The PDK used here is IHP SG13G2 with a modified .lib file: the timing, capacitance and power values were changed, while the .lef, .gds and wire RC files are unchanged. All results below are for the modified .lib, and differ from what the original PDK gives.

<file path="config.mk">
export PLATFORM = ihp-sg13g2
export DESIGN_NAME = scmp_op_dispatch
export DESIGN_NICKNAME = d
export VERILOG_FILES = /design/src/rtl/scmp_op_dispatch.sv
export SDC_FILE = /design/constraint.sdc
export NUM_CORES = 1
export LEC_CHECK = 0
export ABC_CLOCK_PERIOD_IN_PS = 1700
export BUFFER_PORTS_ARGS = -buffer_cell sg13g2_buf_2
export CAP_MARGIN = 0
export CORE_MARGIN = 20
export CORE_UTILIZATION = 40
export DETAILED_ROUTE_END_ITERATION = 10
export LIB_FILES = /design/modified/sg13g2_stdcell_typ_1p20V_25C.lib
export SETUP_SLACK_MARGIN = 0.3
export SLEW_MARGIN = 20
export SYNTH_ARGS = -nofsm -noshare
export SYNTH_HDL_FRONTEND = slang
export SYNTH_SLANG_ARGS = --single-unit
</file>
<file path="constraint.sdc">
create_clock -name clk -period 1.7 [get_ports clk]
set_input_delay 0.255 -clock clk [delete_from_list [all_inputs] [get_ports clk]]
set_output_delay 0.255 -clock clk [all_outputs]
set_load 0.02 [all_outputs]
</file>
<file path="src/rtl/scmp_op_dispatch.sv">
// scmp_op_dispatch: byte-stream to instruction-record dispatch FIFO; `SCMP_OP_DISPATCH_STATS_EN enables the FETCH-dispatch counter
package scmp_op_dispatch_pkg;
  typedef enum logic [3:0] {
    UCLBL_FETCH, UCLBL_XAE, UCLBL_ST, UCLBL_LD, UCLBL_LDE,
    UCLBL_ILD, UCLBL_DLD, UCLBL_JMP, UCLBL_XPAL, UCLBL_XPAH
  } NEXTPC_t;
endpackage

module scmp_op_dispatch
  import scmp_op_dispatch_pkg::*;
#(
  parameter int DEPTH       = 4,
  parameter int UNDEF_CNT_W = 16
) (
  input  logic                       clk,
  input  logic                       rst,
  input  logic                       flush,
  input  logic                       in_valid,
  output logic                       in_ready,
  input  logic [7:0]                 in_data,
  output logic                       dq_valid,
  input  logic                       dq_ready,
  output logic [7:0]                 dq_op,
  output logic [7:0]                 dq_disp,
  output logic                       dq_2byte,
  output NEXTPC_t                    dq_pc,
  output logic [$clog2(DEPTH+1)-1:0] level,
  output logic [UNDEF_CNT_W-1:0]     undef_cnt
);
  localparam int AW = $clog2(DEPTH);
  localparam int LW = $clog2(DEPTH+1);

  typedef enum logic {S_OP, S_DISP} state_t;

  state_t        state;
  logic [7:0]    op_q;
  logic [7:0]    mem_op   [DEPTH];
  logic [7:0]    mem_disp [DEPTH];
  NEXTPC_t       mem_pc   [DEPTH];
  logic [AW-1:0] wr_ptr, rd_ptr;
  logic [LW-1:0] count;
  logic          full, acc, push, pop;
  logic [7:0]    rec_op, rec_disp;
  NEXTPC_t       rec_pc;

  assign full     = count == LW'(DEPTH);
  assign in_ready = !full;
  assign acc      = in_valid && !full;
  assign push     = acc && (state == S_DISP || !in_data[7]);
  assign pop      = dq_ready && count != '0;
  assign rec_op   = state == S_DISP ? op_q : in_data;
  assign rec_disp = state == S_DISP ? in_data : 8'h00;

  // first-match decode; CC (immediate) deliberately falls through ST to LD
  always_comb begin
    rec_pc = UCLBL_FETCH;
    casez (rec_op)
      8'b0000_0001: rec_pc = UCLBL_XAE;
      8'b1100_1100: rec_pc = UCLBL_LD;
      8'b1100_1???: rec_pc = UCLBL_ST;
      8'b11??_????: rec_pc = UCLBL_LD;
      8'b01??_?000: rec_pc = UCLBL_LDE;
      8'b1010_10??: rec_pc = UCLBL_ILD;
      8'b1011_10??: rec_pc = UCLBL_DLD;
      8'b1001_????: rec_pc = UCLBL_JMP;
      8'b0011_00??: rec_pc = UCLBL_XPAL;
      8'b0011_01??: rec_pc = UCLBL_XPAH;
      default:      rec_pc = UCLBL_FETCH;
    endcase
  end

  always_ff @(posedge clk) begin
    if (rst || flush) begin
      state  <= S_OP;
      op_q   <= 8'h00;
      wr_ptr <= '0;
      rd_ptr <= '0;
      count  <= '0;
    end else begin
      if (acc) state <= state == S_OP && in_data[7] ? S_DISP : S_OP;
      if (acc && state == S_OP) op_q <= in_data;
      if (push) wr_ptr <= wr_ptr + 1'b1;
      if (pop) rd_ptr <= rd_ptr + 1'b1;
      count <= count + LW'(push) - LW'(pop);
    end
  end

  always_ff @(posedge clk) begin
    if (push) begin
      mem_op[wr_ptr]   <= rec_op;
      mem_disp[wr_ptr] <= rec_disp;
      mem_pc[wr_ptr]   <= rec_pc;
    end
  end

  assign dq_valid = count != '0;
  assign dq_op    = mem_op[rd_ptr];
  assign dq_disp  = mem_disp[rd_ptr];
  assign dq_pc    = mem_pc[rd_ptr];
  assign dq_2byte = dq_op[7];
  assign level    = count;

`ifdef SCMP_OP_DISPATCH_STATS_EN
  always_ff @(posedge clk) begin
    if (rst) undef_cnt <= '0;
    else if (push && !flush && rec_pc == UCLBL_FETCH && !(&undef_cnt)) undef_cnt <= undef_cnt + 1'b1;
  end
`else
  assign undef_cnt = '0;
`endif
endmodule
</file>
<file path="ihp-sg13g2_excerpts/config.mk">
# Excerpt of ihp-sg13g2/config.mk
# A value set with ?= is a default, which the design's own settings replace.
export DONT_USE_CELLS += \
sg13g2_lgcp_1 \
sg13g2_sighold \
sg13g2_slgcp_1 \
sg13g2_dfrbp_2
export IO_PLACER_V ?= Metal2
export IO_PLACER_H ?= Metal3
export CORE_MARGIN ?= 17.5
export PLACE_DENSITY ?= 0.65
export MIN_ROUTING_LAYER    ?= Metal2
export MAX_ROUTING_LAYER    ?= Metal5
</file>
<file path="ihp-sg13g2_excerpts/tech.lef">
# Excerpt of ihp-sg13g2/lef/sg13g2_tech.lef
LAYER Metal2
  TYPE ROUTING ;
  DIRECTION VERTICAL ;
  PITCH 0.48 ;
  WIDTH 0.20 ;
END Metal2
LAYER Metal3
  TYPE ROUTING ;
  DIRECTION HORIZONTAL ;
  PITCH 0.42 ;
  WIDTH 0.20 ;
END Metal3
LAYER Metal4
  TYPE ROUTING ;
  DIRECTION VERTICAL ;
  PITCH 0.48 ;
  WIDTH 0.20 ;
END Metal4
LAYER Metal5
  TYPE ROUTING ;
  DIRECTION HORIZONTAL ;
  PITCH 0.42 ;
  WIDTH 0.20 ;
END Metal5
# Excerpt of ihp-sg13g2/lef/sg13g2_stdcell.lef
SITE CoreSite
  CLASS CORE ;
  SIZE 0.48 BY 3.78 ;
END CoreSite
</file>
<file path="ihp-sg13g2_excerpts/setRC.tcl">
# Excerpt of ihp-sg13g2/setRC.tcl
# Resistance in kohm and capacitance in pF, per um of wire. Final timing uses extracted values instead.
set_layer_rc -layer Metal2 -resistance 2.53519E-03 -capacitance 1.69121E-04
set_layer_rc -layer Metal3 -resistance 1.54329E-03 -capacitance 1.82832E-04
set_layer_rc -layer Metal4 -resistance 6.31424E-04 -capacitance 1.66454E-04
set_layer_rc -layer Metal5 -resistance 6.84051E-04 -capacitance 8.57431E-05
set_wire_rc -signal -resistance 2.07259E-03 -capacitance 1.73072E-04
set_wire_rc -clock -resistance 2.48603E-03 -capacitance 1.44812E-04
</file>
<file path="ihp-sg13g2_excerpts/modified/cells.lib">
/* modified .lib: these are not the original PDK's values */
/* Excerpt of the modified library that the flow read. It holds, for a selection of cell families,
   the type with the most total area after synthesis of run 1. It also covers part of the worst
   setup path after synthesis of run 1. Some of that path's arcs have their delay table, with only
   the index points near the path's slews and loads. Of an arc's conditions, only those that set its
   delay on the path are kept. The other tables are samples, cut to their first index points.
   Everything else is left out. */
/* /design/modified/sg13g2_stdcell_typ_1p20V_25C.lib (modified) */
library (sg13g2_stdcell_typ_1p20V_25C) {
  delay_model : table_lookup;
  capacitive_load_unit (1,pf);
  leakage_power_unit : "1pW";
  time_unit : "1ns";
  voltage_unit : "1V";
  nom_voltage : 1.2;
  power_lut_template (POWER_7x7ds1) {
    variable_1 : input_transition_time;
    variable_2 : total_output_net_capacitance;
  }
  lu_table_template (TIMING_DELAY_7x7ds1) {
    variable_1 : input_net_transition;
    variable_2 : total_output_net_capacitance;
  }
  power_lut_template (passive_POWER_7x1ds1) {
    variable_1 : input_transition_time;
  }
  cell (sg13g2_a21oi_1) {
    area : 9.072;
    cell_leakage_power : 58.3833;
    pin (Y) {
      direction : "output";
      function : "!((A1*A2)+B1)";
      max_capacitance : 0.3;
      timing () {
        related_pin : "A1";
        timing_sense : negative_unate;
        timing_type : combinational;
        cell_rise (TIMING_DELAY_7x7ds1) {
          index_1 ("0.0186, 0.0966");
          index_2 ("0.001, 0.0234, 0.039");
          values ( \
            "0.0328371, 0.125092, 0.188115", \
            "0.0508535, 0.147813, 0.211133" \
          );
        }
      }
    }
    pin (A1) {
      direction : "input";
      capacitance : 0.00232072;
    }
    pin (A2) {
      direction : "input";
      capacitance : 0.00234811;
    }
    pin (B1) {
      direction : "input";
      capacitance : 0.00221628;
    }
  }
  cell (sg13g2_and2_1) {
    area : 9.072;
    cell_leakage_power : 82.566;
    pin (X) {
      direction : "output";
      function : "(A*B)";
      max_capacitance : 0.3;
      timing () {
        related_pin : "A";
        timing_sense : positive_unate;
        timing_type : combinational;
        cell_rise (TIMING_DELAY_7x7ds1) {
          index_1 ("0.0186, 0.0966, 0.174");
          index_2 ("0.001, 0.0234, 0.039");
          values ( \
            "0.0497231, 0.101311, 0.134089", \
            "0.0738654, 0.126184, 0.158904", \
            "0.0897082, 0.142646, 0.175536" \
          );
        }
      }
    }
    pin (A) {
      direction : "input";
      capacitance : 0.00190692;
    }
    pin (B) {
      direction : "input";
      capacitance : 0.00190209;
    }
  }
  cell (sg13g2_buf_1) {
    area : 7.2576;
    cell_leakage_power : 68.3965;
    pin (X) {
      direction : "output";
      function : "A";
      max_capacitance : 0.3;
      timing () {
        related_pin : "A";
        timing_sense : positive_unate;
        timing_type : combinational;
        cell_rise (TIMING_DELAY_7x7ds1) {
          index_1 ("0.0186, 0.0966, 0.174");
          index_2 ("0.001, 0.0234, 0.039, 0.0648, 0.108");
          values ( \
            "0.0412517, 0.0957114, 0.13188, 0.19158, 0.291304", \
            "0.0688687, 0.123859, 0.160086, 0.219693, 0.31957", \
            "0.086144, 0.141747, 0.177905, 0.237612, 0.337355" \
          );
        }
        cell_fall (TIMING_DELAY_7x7ds1) {
          index_1 ("0.0966, 0.174, 0.3294");
          index_2 ("0.001, 0.0234");
          values ( \
            "0.0709495, 0.117973", \
            "0.0874994, 0.135675", \
            "0.110162, 0.161509" \
          );
        }
      }
      internal_power () {
        related_pin : "A";
        rise_power (POWER_7x7ds1) {
          index_1 ("0.0186, 0.0966, 0.174");
          index_2 ("0.001, 0.0234, 0.039");
          values ( \
            "0.00314293, 0.00336843, 0.00336264", \
            "0.00299368, 0.00317851, 0.00322075", \
            "0.00301457, 0.00315016, 0.0031549" \
          );
        }
      }
    }
    pin (A) {
      direction : "input";
      capacitance : 0.00153911;
    }
  }
  cell (sg13g2_dfrbpq_1) {
    area : 48.9888;
    cell_leakage_power : 326.73;
    pin (Q) {
      direction : "output";
      function : "IQ";
      max_capacitance : 0.3;
      timing () {
        related_pin : "CLK";
        timing_sense : non_unate;
        timing_type : rising_edge;
        cell_rise (TIMING_DELAY_7x7ds1) {
          index_1 ("0.0186, 0.0966");
          index_2 ("0.001, 0.0234");
          values ( \
            "0.118797, 0.168383", \
            "0.147351, 0.197374" \
          );
        }
      }
    }
    pin (CLK) {
      direction : "input";
      capacitance : 0.00188338;
      internal_power () {
        rise_power (passive_POWER_7x1ds1) {
          index_1 ("0.0186, 0.0966");
          values ( \
            "0.00927931, 0.00895482" \
          );
        }
      }
    }
    pin (D) {
      direction : "input";
      capacitance : 0.000965342;
    }
    pin (RESET_B) {
      direction : "input";
      capacitance : 0.00345893;
    }
    ff (IQ,IQN) {
      clear : "RESET_B'";
      clocked_on : "CLK";
      next_state : "D";
    }
  }
  cell (sg13g2_inv_1) {
    area : 5.4432;
    cell_leakage_power : 55.4428;
    pin (Y) {
      direction : "output";
      function : "!(A)";
      max_capacitance : 0.3;
      timing () {
        related_pin : "A";
        timing_sense : negative_unate;
        timing_type : combinational;
        cell_rise (TIMING_DELAY_7x7ds1) {
          index_1 ("0.0186, 0.0966, 0.174");
          index_2 ("0.001, 0.0234, 0.039");
          values ( \
            "0.0131614, 0.054334, 0.0820077", \
            "0.0254934, 0.0815226, 0.110299", \
            "0.031654, 0.103059, 0.135192" \
          );
        }
      }
    }
    pin (A) {
      direction : "input";
      capacitance : 0.00246601;
    }
  }
  cell (sg13g2_mux2_1) {
    area : 18.144;
    cell_leakage_power : 221.705;
    pin (X) {
      direction : "output";
      function : "(!S*A0)+(S*A1)";
      max_capacitance : 0.3;
      internal_power () {
        related_pin : "S";
        rise_power (POWER_7x7ds1) {
          index_1 ("0.0186, 0.0966, 0.174");
          index_2 ("0.001, 0.0234, 0.039");
          values ( \
            "0.00608144, 0.00633644, 0.00635486", \
            "0.00602024, 0.00626231, 0.00630144", \
            "0.00599933, 0.00619397, 0.00623524" \
          );
        }
      }
    }
    pin (A0) {
      direction : "input";
      capacitance : 0.00194638;
    }
    pin (A1) {
      direction : "input";
      capacitance : 0.00201923;
    }
    pin (S) {
      direction : "input";
      capacitance : 0.00353522;
    }
  }
  cell (sg13g2_mux4_1) {
    area : 38.1024;
    pin (X) {
      direction : "output";
      function : "(A0*(!S0*!S1))+(A1*(S0*!S1))+(A2*(!S0*S1))+(A3*(S0*S1))";
      max_capacitance : 0.3;
      timing () {
        related_pin : "S0";
        timing_sense : negative_unate;
        timing_type : combinational;
        when : "(A2 * !A3 * S1)";
        cell_fall (TIMING_DELAY_7x7ds1) {
          index_1 ("0.174, 0.3294");
          index_2 ("0.001, 0.0234, 0.039");
          values ( \
            "0.28046, 0.367632, 0.41072", \
            "0.320596, 0.407562, 0.450474" \
          );
        }
      }
    }
    pin (A0) {
      direction : "input";
      capacitance : 0.00194768;
    }
    pin (A1) {
      direction : "input";
      capacitance : 0.00193182;
    }
    pin (A2) {
      direction : "input";
      capacitance : 0.00194674;
    }
    pin (A3) {
      direction : "input";
      capacitance : 0.00198997;
    }
    pin (S0) {
      direction : "input";
      capacitance : 0.00577415;
    }
    pin (S1) {
      direction : "input";
      capacitance : 0.00351263;
    }
  }
  cell (sg13g2_nand2_1) {
    area : 7.2576;
    cell_leakage_power : 34.1232;
    pin (Y) {
      direction : "output";
      function : "!(A*B)";
      max_capacitance : 0.3;
      timing () {
        related_pin : "A";
        timing_sense : negative_unate;
        timing_type : combinational;
        cell_rise (TIMING_DELAY_7x7ds1) {
          index_1 ("0.0186, 0.0966");
          index_2 ("0.001, 0.0234");
          values ( \
            "0.0149939, 0.0573278", \
            "0.0288457, 0.0854786" \
          );
        }
      }
    }
    pin (A) {
      direction : "input";
      capacitance : 0.00207787;
    }
    pin (B) {
      direction : "input";
      capacitance : 0.00214425;
    }
  }
  cell (sg13g2_nor2_1) {
    area : 7.2576;
    cell_leakage_power : 55.5587;
    pin (Y) {
      direction : "output";
      function : "!(A+B)";
      max_capacitance : 0.3;
      timing () {
        related_pin : "A";
        timing_sense : negative_unate;
        timing_type : combinational;
        cell_rise (TIMING_DELAY_7x7ds1) {
          index_1 ("0.0186, 0.0966, 0.174");
          index_2 ("0.001, 0.0234, 0.039");
          values ( \
            "0.039431, 0.162542, 0.246934", \
            "0.061674, 0.191798, 0.276474", \
            "0.0737599, 0.217324, 0.30308" \
          );
        }
      }
    }
    pin (A) {
      direction : "input";
      capacitance : 0.00261498;
    }
    pin (B) {
      direction : "input";
      capacitance : 0.00251039;
    }
  }
  cell (sg13g2_o21ai_1) {
    area : 9.072;
    cell_leakage_power : 102.578;
    pin (Y) {
      direction : "output";
      function : "!((A1+A2)*B1)";
      max_capacitance : 0.3;
      timing () {
        related_pin : "A1";
        timing_sense : negative_unate;
        timing_type : combinational;
        cell_rise (TIMING_DELAY_7x7ds1) {
          index_1 ("0.0186, 0.0966, 0.174");
          index_2 ("0.001, 0.0234, 0.039");
          values ( \
            "0.0441154, 0.147594, 0.218449", \
            "0.0629299, 0.168981, 0.240024", \
            "0.0751634, 0.187285, 0.258587" \
          );
        }
      }
    }
    pin (A1) {
      direction : "input";
      capacitance : 0.00293325;
    }
    pin (A2) {
      direction : "input";
      capacitance : 0.00290632;
    }
    pin (B1) {
      direction : "input";
      capacitance : 0.00279238;
    }
  }
  cell (sg13g2_or2_1) {
    area : 9.072;
    cell_leakage_power : 85.0223;
    pin (X) {
      direction : "output";
      function : "(A+B)";
      max_capacitance : 0.3;
      timing () {
        related_pin : "A";
        timing_sense : positive_unate;
        timing_type : combinational;
        cell_rise (TIMING_DELAY_7x7ds1) {
          index_1 ("0.0186, 0.0966");
          index_2 ("0.001, 0.0234");
          values ( \
            "0.0462207, 0.10032", \
            "0.0766949, 0.131223" \
          );
        }
      }
    }
    pin (A) {
      direction : "input";
      capacitance : 0.00209844;
    }
    pin (B) {
      direction : "input";
      capacitance : 0.00195255;
    }
  }
  cell (sg13g2_tiehi) {
    area : 7.2576;
    cell_leakage_power : 32.517;
    pin (L_HI) {
      direction : "output";
      function : "1";
    }
  }
  cell (sg13g2_xnor2_1) {
    area : 14.5152;
    cell_leakage_power : 105.174;
    pin (Y) {
      direction : "output";
      function : "!(A^B)";
      max_capacitance : 0.3;
      timing () {
        related_pin : "A";
        timing_sense : non_unate;
        timing_type : combinational;
        cell_rise (TIMING_DELAY_7x7ds1) {
          index_1 ("0.0186, 0.0966");
          index_2 ("0.001, 0.0234, 0.039");
          values ( \
            "0.0582038, 0.199464, 0.295691", \
            "0.0876734, 0.233884, 0.330501" \
          );
        }
      }
    }
    pin (A) {
      direction : "input";
      capacitance : 0.00399147;
    }
    pin (B) {
      direction : "input";
      capacitance : 0.0036127;
    }
  }
}
</file>
Results with the modified .lib:
**Word level (Yosys, flattened, before mapping)**

Memory sizes are Yosys's and may differ from the RTL's. A register that Yosys moved wholly into a read port is not among the register bits.
Cells that the tools add are included.

- Memories: 3
- Input port bits: 13
- Output and inout bits: 42
- Bits in registers: 16
- Word-level logic and storage cells: 48
- Memory bits (writable): 80

- Eq/ne operators: 11
- Reduce and logical (&&, ||, !) cells: 10
- Muxes and demuxes: 14
- Add/sub/neg operators: 4
- Bitwise gates (word level): 1

Memory list:

| memory | words | bits a word | rd ports | clocked after memory_dff | wr ports | line | RTL |
|---|---|---|---|---|---|---|---|
| mem_disp | 4 | 8 | 1 | 1 | 1 | 38 | `logic [7:0] mem_disp [DEPTH];` |
| mem_op | 4 | 8 | 1 | 1 | 1 | 37 | `logic [7:0] mem_op [DEPTH];` |
| mem_pc | 4 | 4 | 1 | 1 | 1 | 39 | `NEXTPC_t mem_pc [DEPTH];` |

Operators by type and width:

| kind | number |
|---|---|
| one-hot mux 4 bit (7 select lines) | 1 |
| two-way mux 8 bit | 2 |
| == test 6 x 4 -> 1 bit (second input constant) | 2 |
| == test 6 bit (second input constant) | 2 |
| two-way mux 2 bit | 6 |
| == test 8 x 1 -> 1 bit (second input constant) | 1 |
| == test 8 bit (second input constant) | 1 |
| one-hot mux 4 bit (2 select lines) | 1 |
| == test 5 x 4 -> 1 bit (second input constant) | 1 |
| == test 5 bit (second input constant) | 1 |
| logical AND 1 bit | 5 |
| adder 2 x 1 -> 2 bit (second input constant) | 2 |
| == test 4 bit (second input constant) | 1 |
| two-way mux 4 bit | 1 |
| adder 3 x 1 -> 3 bit | 1 |
| == test 3 bit (second input constant) | 1 |
| two-way mux 1 bit | 3 |
| nonzero test 3 bit | 1 |
| subtractor 3 x 1 -> 3 bit | 1 |
| == test 2 bit (second input constant) | 1 |
| logical NOT 1 bit | 2 |
| logical OR 1 bit | 2 |
| inverter 1 bit | 1 |

**Longest topological paths before layout**

Gate-level depths: netlist of run 1.

- Word-level depth: 6
- Mapped depth: 10
- Gate-level depth less buffers: 6

**Worst setup path after synthesis of run 1**

OpenSTA, ideal clock, no wires.

- Path type: flip-flop to output port
- Start point: register with a tool-made name
- End point: output dq_op[7]
- Arrival time: 849 ps
- Cell stages (with the launch flop): 5
- Setup slack: 596 ps
- Buffers on the path: 3
- Cells stage by stage: dfrbpq_1 buf_1 buf_1 mux4_1 buf_1

RTL lines:

| element | line | RTL |
|---|---|---|
| to (decl) | 23 | `output logic [7:0] dq_op,` |

**The excerpt's cells in the synthesized netlist of run 1**

Cells by type:

| library cell | number | area of all instances (µm²) |
|---|---|---|
| dfrbpq_1 | 98 | 4,800.9 |
| mux2_1 | 65 | 1,179.4 |
| mux4_1 | 20 | 762.0 |
| buf_1 | 38 | 275.8 |
| o21ai_1 | 29 | 263.1 |
| nand2_1 | 28 | 203.2 |
| a21oi_1 | 21 | 190.5 |
| nor2_1 | 15 | 108.9 |
| and2_1 | 9 | 81.6 |
| xnor2_1 | 3 | 43.5 |
| or2_1 | 4 | 36.3 |
| inv_1 | 5 | 27.2 |
| tiehi | 1 | 7.3 |
| other types (20) | 64 | 863.6 |
| all cells | 400 | 8,843.3 |

**Cell delays on the worst setup path before layout of run 1**

OpenSTA, ideal clock, no wires.

- Path type: flip-flop to output port
- Clock arrival at the launching flip-flop: 0.0000 ns

Arcs:

| library cell | pins | transitions | input transition (ns) | fanout | load (pF) | arc delay (ns) | output arrival (ns) |
|---|---|---|---|---|---|---|---|
| dfrbpq_1 | CLK->Q | rise->rise | 0.0000 | 1 | 0.0016 | 0.1132 | 0.1132 |
| buf_1 | A->X | rise->rise | 0.0147 | 2 | 0.0031 | 0.0450 | 0.1582 |
| buf_1 | A->X | rise->rise | 0.0192 | 10 | 0.0688 | 0.2010 | 0.3593 |
| mux4_1 | S0->X | rise->fall | 0.2382 | 2 | 0.0215 | 0.3768 | 0.7361 |
| buf_1 | A->X | fall->fall | 0.1052 | 1 | 0.0200 | 0.1128 | 0.8489 |

- Arrival time: 0.8489 ns
- Data required time: 1.4450 ns
- Setup slack: 0.5961 ns

Results with the modified .lib:
==> results of run 1 <==
layer usage:
layer,vias to the layer above,track usage,part of all wire
Metal5,-,0,0
Metal4,0,0,0.0088
Metal3,16,0.0971,0.46
Metal2,1350,0.138,0.53
Metal1,1645,-,-
worst reg2reg max path, stage delays in order (launching register included):
cell	delay (ps)
dfrbpq_1	200
buf_1	140
buf_1	100
mux2_1	180
buf_1	110
nor2b_1	80
a21oi_1	50
nor3_1	40
a21o_1	100
mux2_1	120
kinds of logic after synthesis:
group / share of synthesized area
multiplexers: 0.224
flip-flops: 0.543
AND/OR/NAND/NOR: 0.0880
other: 0.00164
buffers and inverters: 0.0757
AO/OA/AOI/OAI: 0.0595
XOR/XNOR: 0.00821
flip-flops by register name (all words and copies together) (netlist names), named ones only:
signal and cells:
rd_ptr 2, state 1, mem_op 32, op_q 8
level 3, mem_pc 16, mem_disp 32, wr_ptr 2
final timing paths:
check / end / slack (ps)
setup / recovery: dq_2byte / 400
hold / removal: mem_op[3][0] / 190
setup reg to reg: mem_pc[0][2] / 490
hold reg to reg: mem_op[3][0] / 190
cell usage in the layout, fill, tap and decap left out:
cell      count
a21o_1        4
a21oi_1      21
a22oi_1       2
and2_1        9
and3_1        1
and4_1        1
buf_1        25
buf_16       16
buf_2        56
buf_8         1
dfrbpq_1     98
inv_1         5
mux2_1       65
mux2_2        2
mux4_1       20
nand2_1      28
nand2b_1      3
nand3_1       3
nand3b_1      2
nor2_1       15
nor2_2        3
nor2b_1       7
nor2b_2       2
nor3_1        3
nor3_2        3
nor4_1        2
nor4_2        1
o21ai_1      29
or2_1         4
tiehi        98
tielo        16
xnor2_1       3
xor2_1        2
stage by stage:
stage | worst slack [ps] | instance area (um2) | util | instances
after global placement | 416 | 9580 | 0.449 | 519
after floorplan | 596 | 9660 | - | 512
final | 401 | 10500 | 0.491 | 550
after detailed placement | 393 | 9580 | 0.449 | 519
after CTS | 367 | 10500 | 0.491 | 550
after global routing | 313 | 10500 | 0.491 | 550
power by group through the flow:
stage                     logic (mW)  clock network, mW  registers (mW)
after global routing           0.346               1.50            2.85
after floorplan                0.233                  0            2.83
final                          0.305               1.38            2.83
after detailed placement       0.303                  0            2.86
after CTS                      0.305               1.42            2.84
after global placement         0.297                  0            2.85
final cells by class:
cell class / instances / area [um2]
multi-input cells: 235 / 3360
repair buffers: 67 / 562
clock buffers: 31 / 876
tie cells: 114 / 827
fillers: 1192 / 10900
inverters: 5 / 27.2
flip-flops and latches: 98 / 4800
==> run summary, run 1 <==
status - finished, violations left
failing checks - fanout limit
diodes inserted - 0
syn avg cell area - 22.1 um2
WL Metal4 - 129 um
total power - 4.52 mW
critical path's slowest cell - mux4_1
maximum clock rate - 770 MHz
Die X-Extent - 189 um
clock network power share - 0.305
endpoints failing setup - 0
Slew Viols, Final - 0
vias in the first global route - 3438
Post-CTS Hold Fix Bufs - 0
Final period util - 0.764
post-synthesis sequential area ratio - 0.543
DRT Metal2 WL - 7.75 mm
die area - 35600 um2
share of layout cells above drive strength 1 - 0.153
remaining routing DRC violations - 0
Die H - 189 um
post-DP HPWL - 11.4 mm
PwrDens - 432 nW/um2
Max-Cap Viols - 0
crit path max fanout - 7
gr usage total - 0.0576
commonest cells in the synthesized netlist - dfrbpq_1, mux2_1, buf_1, o21ai_1, nand2_1
max-fanout violation count - 1
Synth cell types - 33
Post-DRT Antenna Nets - 0
worst hold start - mem_op[3][0]
Hold Vio Cnt, Final - 0
Switching Share - 0.169
internal power - 3.76 mW
synthesized flop and latch total - 98
CP required - 1440 ps
CTS H-Tree Depth - 4
Top FF cell, synth - dfrbpq_1
largest area contributor in the netlist - dfrbpq_1
Final min period - 1300 ps
final net count - 551
setup TNS - 0 ps
Initial Util - 0.415
NetSw - 0.762 mW
Cell Area, Synth - 8840 um2
CTS max path bufs - 2
initial antenna violation count - 0
delay of the slowest critical-path stage - 300 ps
critical path cell sequence - buf_2 -> mux4_1 -> buf_2
Worst-path clk slew - 20 ps
Arr. time, crit path - 1040 ps
sequential power share - 0.627
HP Class - reg2reg
layout overhead on the synthesized area - 18.2%
Pre-antenna DRT Iters - 4
I/O Buffers - 38
post-synthesis cell count - 400
global-route wire length before repair - 23.1 mm
CP Capture Type - primary output
PostCTS Resize Cnt - 0
LEAKAGE - 430 nW
core area - 21300 um2
CTS tree - built
Worst Path Buf+Inv - 2
Starting DRT DRC Count - 146
Post-Route WL - 14.7 mm
critical path depth in cells - 3
Tapcells - 0
CTS Buf Count - 17
hold slack - 193 ps
Metal3 WL - 6.81 mm
Synthesis Warnings - 1
Worst slew margin - 0.878
DR vias/cell - 5.47
Worst-Margin Slew - 306 ps
clock sinks - 98
most instantiated library cell after synthesis - dfrbpq_1
unrepaired setup endpoints after global routing - false
Gate power share - 0.067
main area contributors after synthesis - dfrbpq_1, mux2_1, mux4_1, buf_1, o21ai_1
Ports - 55
worst skew pair latency - 200 ps
gr ovfl total - 0
Placement Rows - 38
critical path startpoint category - register
CTS Root Buffer Type - buf_8
reg-to-reg startpoint - state
routability congestion estimate - 0.503
share of the synthesized area in the top cell type - 0.543
largest net degree at the start of global routing - 17
CP Class - reg2out
worst r2r path cells - 9
wire per inst - 26.7 um
Clock Skew - 2.15 ps
most numerous cell on the critical path - buf_2
hold path cells - 2
delay-heaviest family, CP - multiplexers
Post-CTS Setup Inserts - 0
Max VDD drop - 3860 uV
total number of vias - 3011
Power figures use the tool's default switching activity.
==> run 2, diff against run 1 <==
--- a/config.mk
+++ b/config.mk
@@ -5,7 +5,7 @@
 export SDC_FILE = /design/constraint.sdc
 export NUM_CORES = 1
 export LEC_CHECK = 0
-export ABC_CLOCK_PERIOD_IN_PS = 1700
+export ABC_CLOCK_PERIOD_IN_PS = 1200
 export BUFFER_PORTS_ARGS = -buffer_cell sg13g2_buf_2
 export CAP_MARGIN = 0
 export CORE_MARGIN = 20
==> constraint.sdc (replaced) <==
create_clock -name clk -period 1.2 [get_ports clk]
set_input_delay 0.18 -clock clk [delete_from_list [all_inputs] [get_ports clk]]
set_output_delay 0.18 -clock clk [all_outputs]
set_load 0.02 [all_outputs]
Results with the modified .lib:
==> run 2 against run 1 <==
Compared with the run above:
- the run still ends with fanout limit unresolved
- die area unchanged
- register-to-register slack worse by 260 ps
- via count up 6.3%
- flip-flop and latch count unchanged
- non-clock buffer count up 43
- clock power up 43%
- first-iteration DRC count up 23%
==> run summary, run 2 (synthesis gave the netlist of run 1 again) <==
setup TNS - 0 ps (unchanged)
critical path startpoint category - register
Post-DRT Antenna Nets - 0 (unchanged)
CP Class - reg2out
Worst Path Buf+Inv - 2 (unchanged)
max-fanout violation count - 1 (unchanged)
layout overhead on the synthesized area - 27.4%
Die X-Extent - 189 um (unchanged)
CP required - 1020 ps (-420 ps)
CTS H-Tree Depth - 4 (unchanged)
vias in the first global route - 3463 (+0.73%)
worst skew pair latency - 200 ps (about the same)
endpoints failing setup - 0 (unchanged)
delay of the slowest critical-path stage - 250 ps (-50 ps)
die area - 35600 um2 (unchanged)
I/O Buffers - 38 (unchanged)
CTS Root Buffer Type - buf_8
largest net degree at the start of global routing - 17 (unchanged)
Tapcells - 0 (unchanged)
global-route wire length before repair - 24.0 mm (+4.0%)
DR vias/cell - 5.39 (-1.5%)
Hold Path End - state
total number of vias - 3202 (+6.3%)
CP Capture Type - primary output
worst r2r path cells - 7 (-2)
FF-to-FF End - mem_pc[3][0]
Finished Layout Cells - 594 (+8.0%)
HP Class - in2reg
critical path cell sequence - buf_8 -> mux4_1 -> buf_4
maximum clock rate - 1000 MHz
Ports - 55 (unchanged)
Starting DRT DRC Count - 180 (+23%)
Final min period - 996 ps
clock sinks - 98 (unchanged)
Final period util - 0.830
core area - 21300 um2 (unchanged)
Clock Skew - 1.99 ps (-0.160 ps)
wire per inst - 26.3 um (-1.4%)
reg-to-reg startpoint - state
hold path cells - 3 (+1)
top flop regs - mem_disp x32, mem_op x32, mem_pc x16
dpl cells - 527 (+1.5%)
post-DP HPWL - 11.8 mm (+3.3%)
final core occ - 0.529 (+0.0382)
remaining routing DRC violations - 0 (unchanged)
failing checks - fanout limit
Placement Rows - 38 (unchanged)
Hold Vio Cnt, Final - 0 (unchanged)
Post-CTS Hold Fix Bufs - 0 (unchanged)
PwrDens - 577 nW/um2 (+33%)
delay-heaviest family, CP - multiplexers
share of layout cells above drive strength 1 - 0.232 (+0.0796)
CTS max path bufs - 2 (unchanged)
commonest non-fill, non-tap cell in the layout - tiehi
worst hold start - in_data[7]
Worst-Margin Slew - 172 ps (-134 ps)
CTS tree - built
hold slack - 121 ps (-72.2 ps)
Slew Viols, Final - 0 (unchanged)
Max VDD drop - 6740 uV (+75%)
R2R setup slack - 230 ps (-260 ps)
routability congestion estimate - 0.515 (+2.4%)
Post-Route WL - 15.7 mm (+6.5%)
crit path max fanout - 5 (-2)
Worst-path clk slew - 20 ps (about the same)
status - finished, violations left
Pre-antenna DRT Iters - 4 (unchanged)
gr usage total - 0.0602 (+0.00259)
Arr. time, crit path - 820 ps (-220 ps)
Worst slew margin - 0.932 (+0.0534)
Initial Util - 0.415 (unchanged)
LEAKAGE - 413 nW (-4.0%)
gr ovfl total - 0 (unchanged)
Die H - 189 um (unchanged)
initial antenna violation count - 0 (unchanged)
most frequent cells in the layout - tiehi, dfrbpq_1, mux2_1, buf_2, buf_1
diodes inserted - 0 (unchanged)
critical path's slowest cell - mux4_1
final net count - 594 (+7.8%)
unrepaired setup endpoints after global routing - true
CTS Buf Count - 17 (unchanged)
Max-Cap Viols - 0 (unchanged)
run 2: changes by cell type in the layout (fill, tap and decap cells not counted), moves of 4 or more:
| cell | change |
|---|---|
| dfrbpq_2 | +6 |
| buf_4 | +4 |
| dfrbpq_1 | -6 |
| buf_2 | +7 |
| buf_8 | +20 |
| a21oi_2 | +6 |
| buf_1 | +12 |
| a21oi_1 | -6 |
run 2: what timing repair did:
action	CTS	global route
pin swaps	10	9
setup buffers	23	12
resized for setup	62	28
setup endpoints to repair	98	96
run 2: area by class of cell:
class / count / area, um2
Timing Repair Buffer: 110 / 1280
Fill cell: 1143 / 10000
Inverter: 5 / 29.0
Sequential cell: 98 / 4810
Tie cell: 114 / 827
Clock buffer: 32 / 884
Multi-Input combinational cell: 235 / 3430
run 2: where the power goes:
group | internal (mW) | switching [mW]
sequential | 3.95 | 0.0666
clock | 1.21 | 0.767
combinational | 0.214 | 0.287
run 2: worst max path at each step:
stage	endpoint	slack [ps]	cells past startpoint
3_3_place_gp	mem_pc[2][0]	150	7
2_1_floorplan	mem_disp[0][0]	240	8
3_5_place_dp	mem_pc[3][0]	100	7
5_1_grt	dq_op[1]	130	3
4_1_cts	dq_op[1]	170	3
6_report	dq_op[1]	200	3
run 2: metal layers:
layer	part of all wire	wire, um	track usage	vias to the layer above
Metal4	0.021	323	0	0
Metal3	0.44	6820	0.0986	48
Metal5	0	0	0	-
Metal2	0.54	8500	0.148	1419
Metal1	-	-	-	1735
run 2: metrics by stage:
stage / instance area (um2) / worst slack [ps] / power (mW)
finish: 11300 / 204 / 6.50
CTS: 11000 / 171 / 6.53
detailed placement: 9630 / 103 / 4.48
global route: 11300 / 133 / 6.75
global placement: 9630 / 149 / 4.46
floorplan: 9660 / 238 / 4.34
run 2: worst min-delay path: stages:
cell	delay, ps
buf_2	60
nand2_1	30
a21oi_1	30
==> run 3, diff against run 2 <==
--- a/config.mk
+++ b/config.mk
@@ -5,7 +5,7 @@
 export SDC_FILE = /design/constraint.sdc
 export NUM_CORES = 1
 export LEC_CHECK = 0
-export ABC_CLOCK_PERIOD_IN_PS = 1200
+export ABC_CLOCK_PERIOD_IN_PS = 850
 export BUFFER_PORTS_ARGS = -buffer_cell sg13g2_buf_2
 export CAP_MARGIN = 0
 export CORE_MARGIN = 20
==> constraint.sdc (replaced) <==
create_clock -name clk -period 0.85 [get_ports clk]
set_input_delay 0.1275 -clock clk [delete_from_list [all_inputs] [get_ports clk]]
set_output_delay 0.1275 -clock clk [all_outputs]
set_load 0.02 [all_outputs]
Results with the modified .lib:
==> run 3 against run 2 <==
Compared with the run above:
- design area up 11%
- worst setup slack worse by 310 ps
- clock power up 40%
- routed wire length up 6.1%
- die area unchanged
- largest cell class unchanged
- first-iteration DRC count up 13%
- the flow finishes with violations (fanout limit, setup timing)
- register-to-register slack worse by 330 ps
- critical path type unchanged
- flip-flop and latch count unchanged
- critical path depth up 1
- clock-buffer cell count down 1
- sequential power up 41%
==> run summary, run 3 (synthesis gave the netlist of run 1 again) <==
clock sinks - 98 (unchanged)
top flop regs - mem_disp x32, mem_op x32, mem_pc x16
Max VDD drop - 11200 uV (+66%)
Post-DP Area - 9980 um2 (+3.6%)
clock network power share - 0.300 (-0.005)
CTS H-Tree Depth - 4 (unchanged)
CP required - 720 ps (-300 ps)
status - finished, violations left
diodes inserted - 0 (unchanged)
maximum clock rate - 1050 MHz
pre-CTS WS - -124 ps (-227 ps)
final net count - 638 (+7.4%)
Die X-Extent - 189 um (unchanged)
most frequent cells in the layout - tiehi, dfrbpq_1, mux2_1, buf_2, buf_1
Placement Rows - 38 (unchanged)
CP Class - reg2out
Post-DRT Antenna Nets - 0 (unchanged)
Finished Layout Cells - 637 (+7.2%)
reg-to-reg startpoint - state
Final period util - 1.12
critical path startpoint category - register
die area - 35600 um2 (unchanged)
failing checks - fanout limit, setup timing
Clock Skew - 3.31 ps (+1.32 ps)
core area - 21300 um2 (unchanged)
total number of vias - 3403 (+6.3%)
crit path max fanout - 5 (unchanged)
Tapcells - 0 (unchanged)
max-fanout violation count - 1 (unchanged)
wire per inst - 26.1 um (-1.0%)
LEAKAGE - 389 nW (-5.8%)
unrepaired setup endpoints after global routing - true
hold slack - 67.8 ps (-53.1 ps)
Worst Path Buf+Inv - 3 (+1)
worst skew pair latency - 200 ps (about the same)
Switching Share - 0.174 (+0.00108)
share of layout cells above drive strength 1 - 0.301 (+0.0691)
Ports - 55 (unchanged)
final setup margin - -102 ps (-306 ps)
routability congestion estimate - 0.523 (+1.4%)
DR vias/cell - 5.34 (-0.90%)
worst hold start - in_data[1]
vias in the first global route - 3798 (+9.7%)
PwrDens - 737 nW/um2 (+28%)
dpl cells - 570 (+8.2%)
I/O Buffers - 38 (unchanged)
Post-Route WL - 16.6 mm (+6.1%)
delay-heaviest family, CP - multiplexers
Die H - 189 um (unchanged)
gr usage total - 0.0645 (+0.00433)
Worst-Margin Slew - 135 ps (-37.2 ps)
CTS tree - built
CTS max path bufs - 2 (unchanged)
Arr. time, crit path - 820 ps (about the same)
Slew Viols, Final - 0 (unchanged)
critical path's slowest cell - mux4_1
Gate power share - 0.086 (+0.009)
post-DP HPWL - 12.2 mm (+3.6%)
Final min period - 952 ps
Filler cells - 1047 (-8.4%)
NetSw - 1.60 mW (+43%)
internal power - 7.64 mW (+42%)
remaining routing DRC violations - 0 (unchanged)
sequential power share - 0.614 (-0.004)
gr ovfl total - 0 (unchanged)
Worst slew margin - 0.946 (+0.0148)
initial antenna violation count - 0 (unchanged)
layout overhead on the synthesized area - 41.8%
commonest non-fill, non-tap cell in the layout - tiehi
CTS Root Buffer Type - buf_8
total power - 9.24 mW (+42%)
Initial Util - 0.415 (unchanged)
global-route wire length before repair - 26.1 mm (+8.7%)
endpoints failing setup - 90 (+90)
delay of the slowest critical-path stage - 250 ps (about the same)
largest net degree at the start of global routing - 17 (unchanged)
Starting DRT DRC Count - 203 (+13%)
HP Class - in2reg
Pre-antenna DRT Iters - 4 (unchanged)
Hold Vio Cnt, Final - 0 (unchanged)
most numerous cell on the critical path - buf_16
fin area - 12500 um2 (+11%)
Worst-path clk slew - 20 ps (about the same)
CTS Buf Count - 17 (unchanged)
Max-Cap Viols - 0 (unchanged)
CP Capture Type - primary output
critical path cell sequence - buf_16 -> buf_16 -> mux4_1 -> buf_8
Post-CTS Hold Fix Bufs - 0 (unchanged)
run 3: routing by layer:
layer / global-route usage / wire length [um] / part of all wire / vias up
Metal4: 0 / 364 / 0.022 / 0
Metal2: 0.164 / 9170 / 0.55 / 1523
Metal5: 0 / 0 / 0 / -
Metal3: 0.101 / 7070 / 0.43 / 58
Metal1: - / - / - / 1822
run 3: power groups by stage:
stage | sequential (mW) | clock [mW] | combinational, mW
floorplan | 5.66 | 0 | 0.472
global placement | 5.69 | 0 | 0.628
detailed placement | 5.70 | 0 | 0.640
CTS | 5.67 | 2.85 | 0.730
global route | 5.70 | 3.02 | 0.885
finish | 5.67 | 2.78 | 0.793
run 3: layout make-up:
class | count | area, um2 | share of cell area
repair buffers | 154 | 2440 | 0.195
clock buffers | 31 | 876 | 0.0699
flip-flops and latches | 98 | 4810 | 0.384
inverters | 5 | 32.7 | 0.00260
multi-input cells | 235 | 3550 | 0.283
tie cells | 114 | 827 | 0.0660
run 3: tightest hold or removal path, delay by kind of cell:
| kind | cells | cell delay [ps] |
|---|---|---|
| buf+inv | 1 | 70 |
| simple gates | 1 | 20 |
| compound gates | 1 | 30 |
run 3: metrics by stage:
step / TNS (ps) / utilization
finish: -4070 / 0.588
global route: -7990 / 0.588
CTS: -2470 / 0.571
detailed placement: -3700 / 0.468
global placement: -2890 / 0.468
floorplan: -2310 / -
run 3: path summary, 6_finish.rpt:
path | end | slack (ps) | cells past startpoint
max | dq_disp[6] | -100 | 4
min | op_q[1] | 70 | 3
max reg2reg | mem_pc[1][0] | -100 | 10
min reg2reg | mem_op[1][5] | 190 | 2
run 3: repair_timing:
action,in CTS,in global routing
pin swaps,27,23
setup endpoints to repair,124,124
setup buffers,27,9
resized for setup,145,36
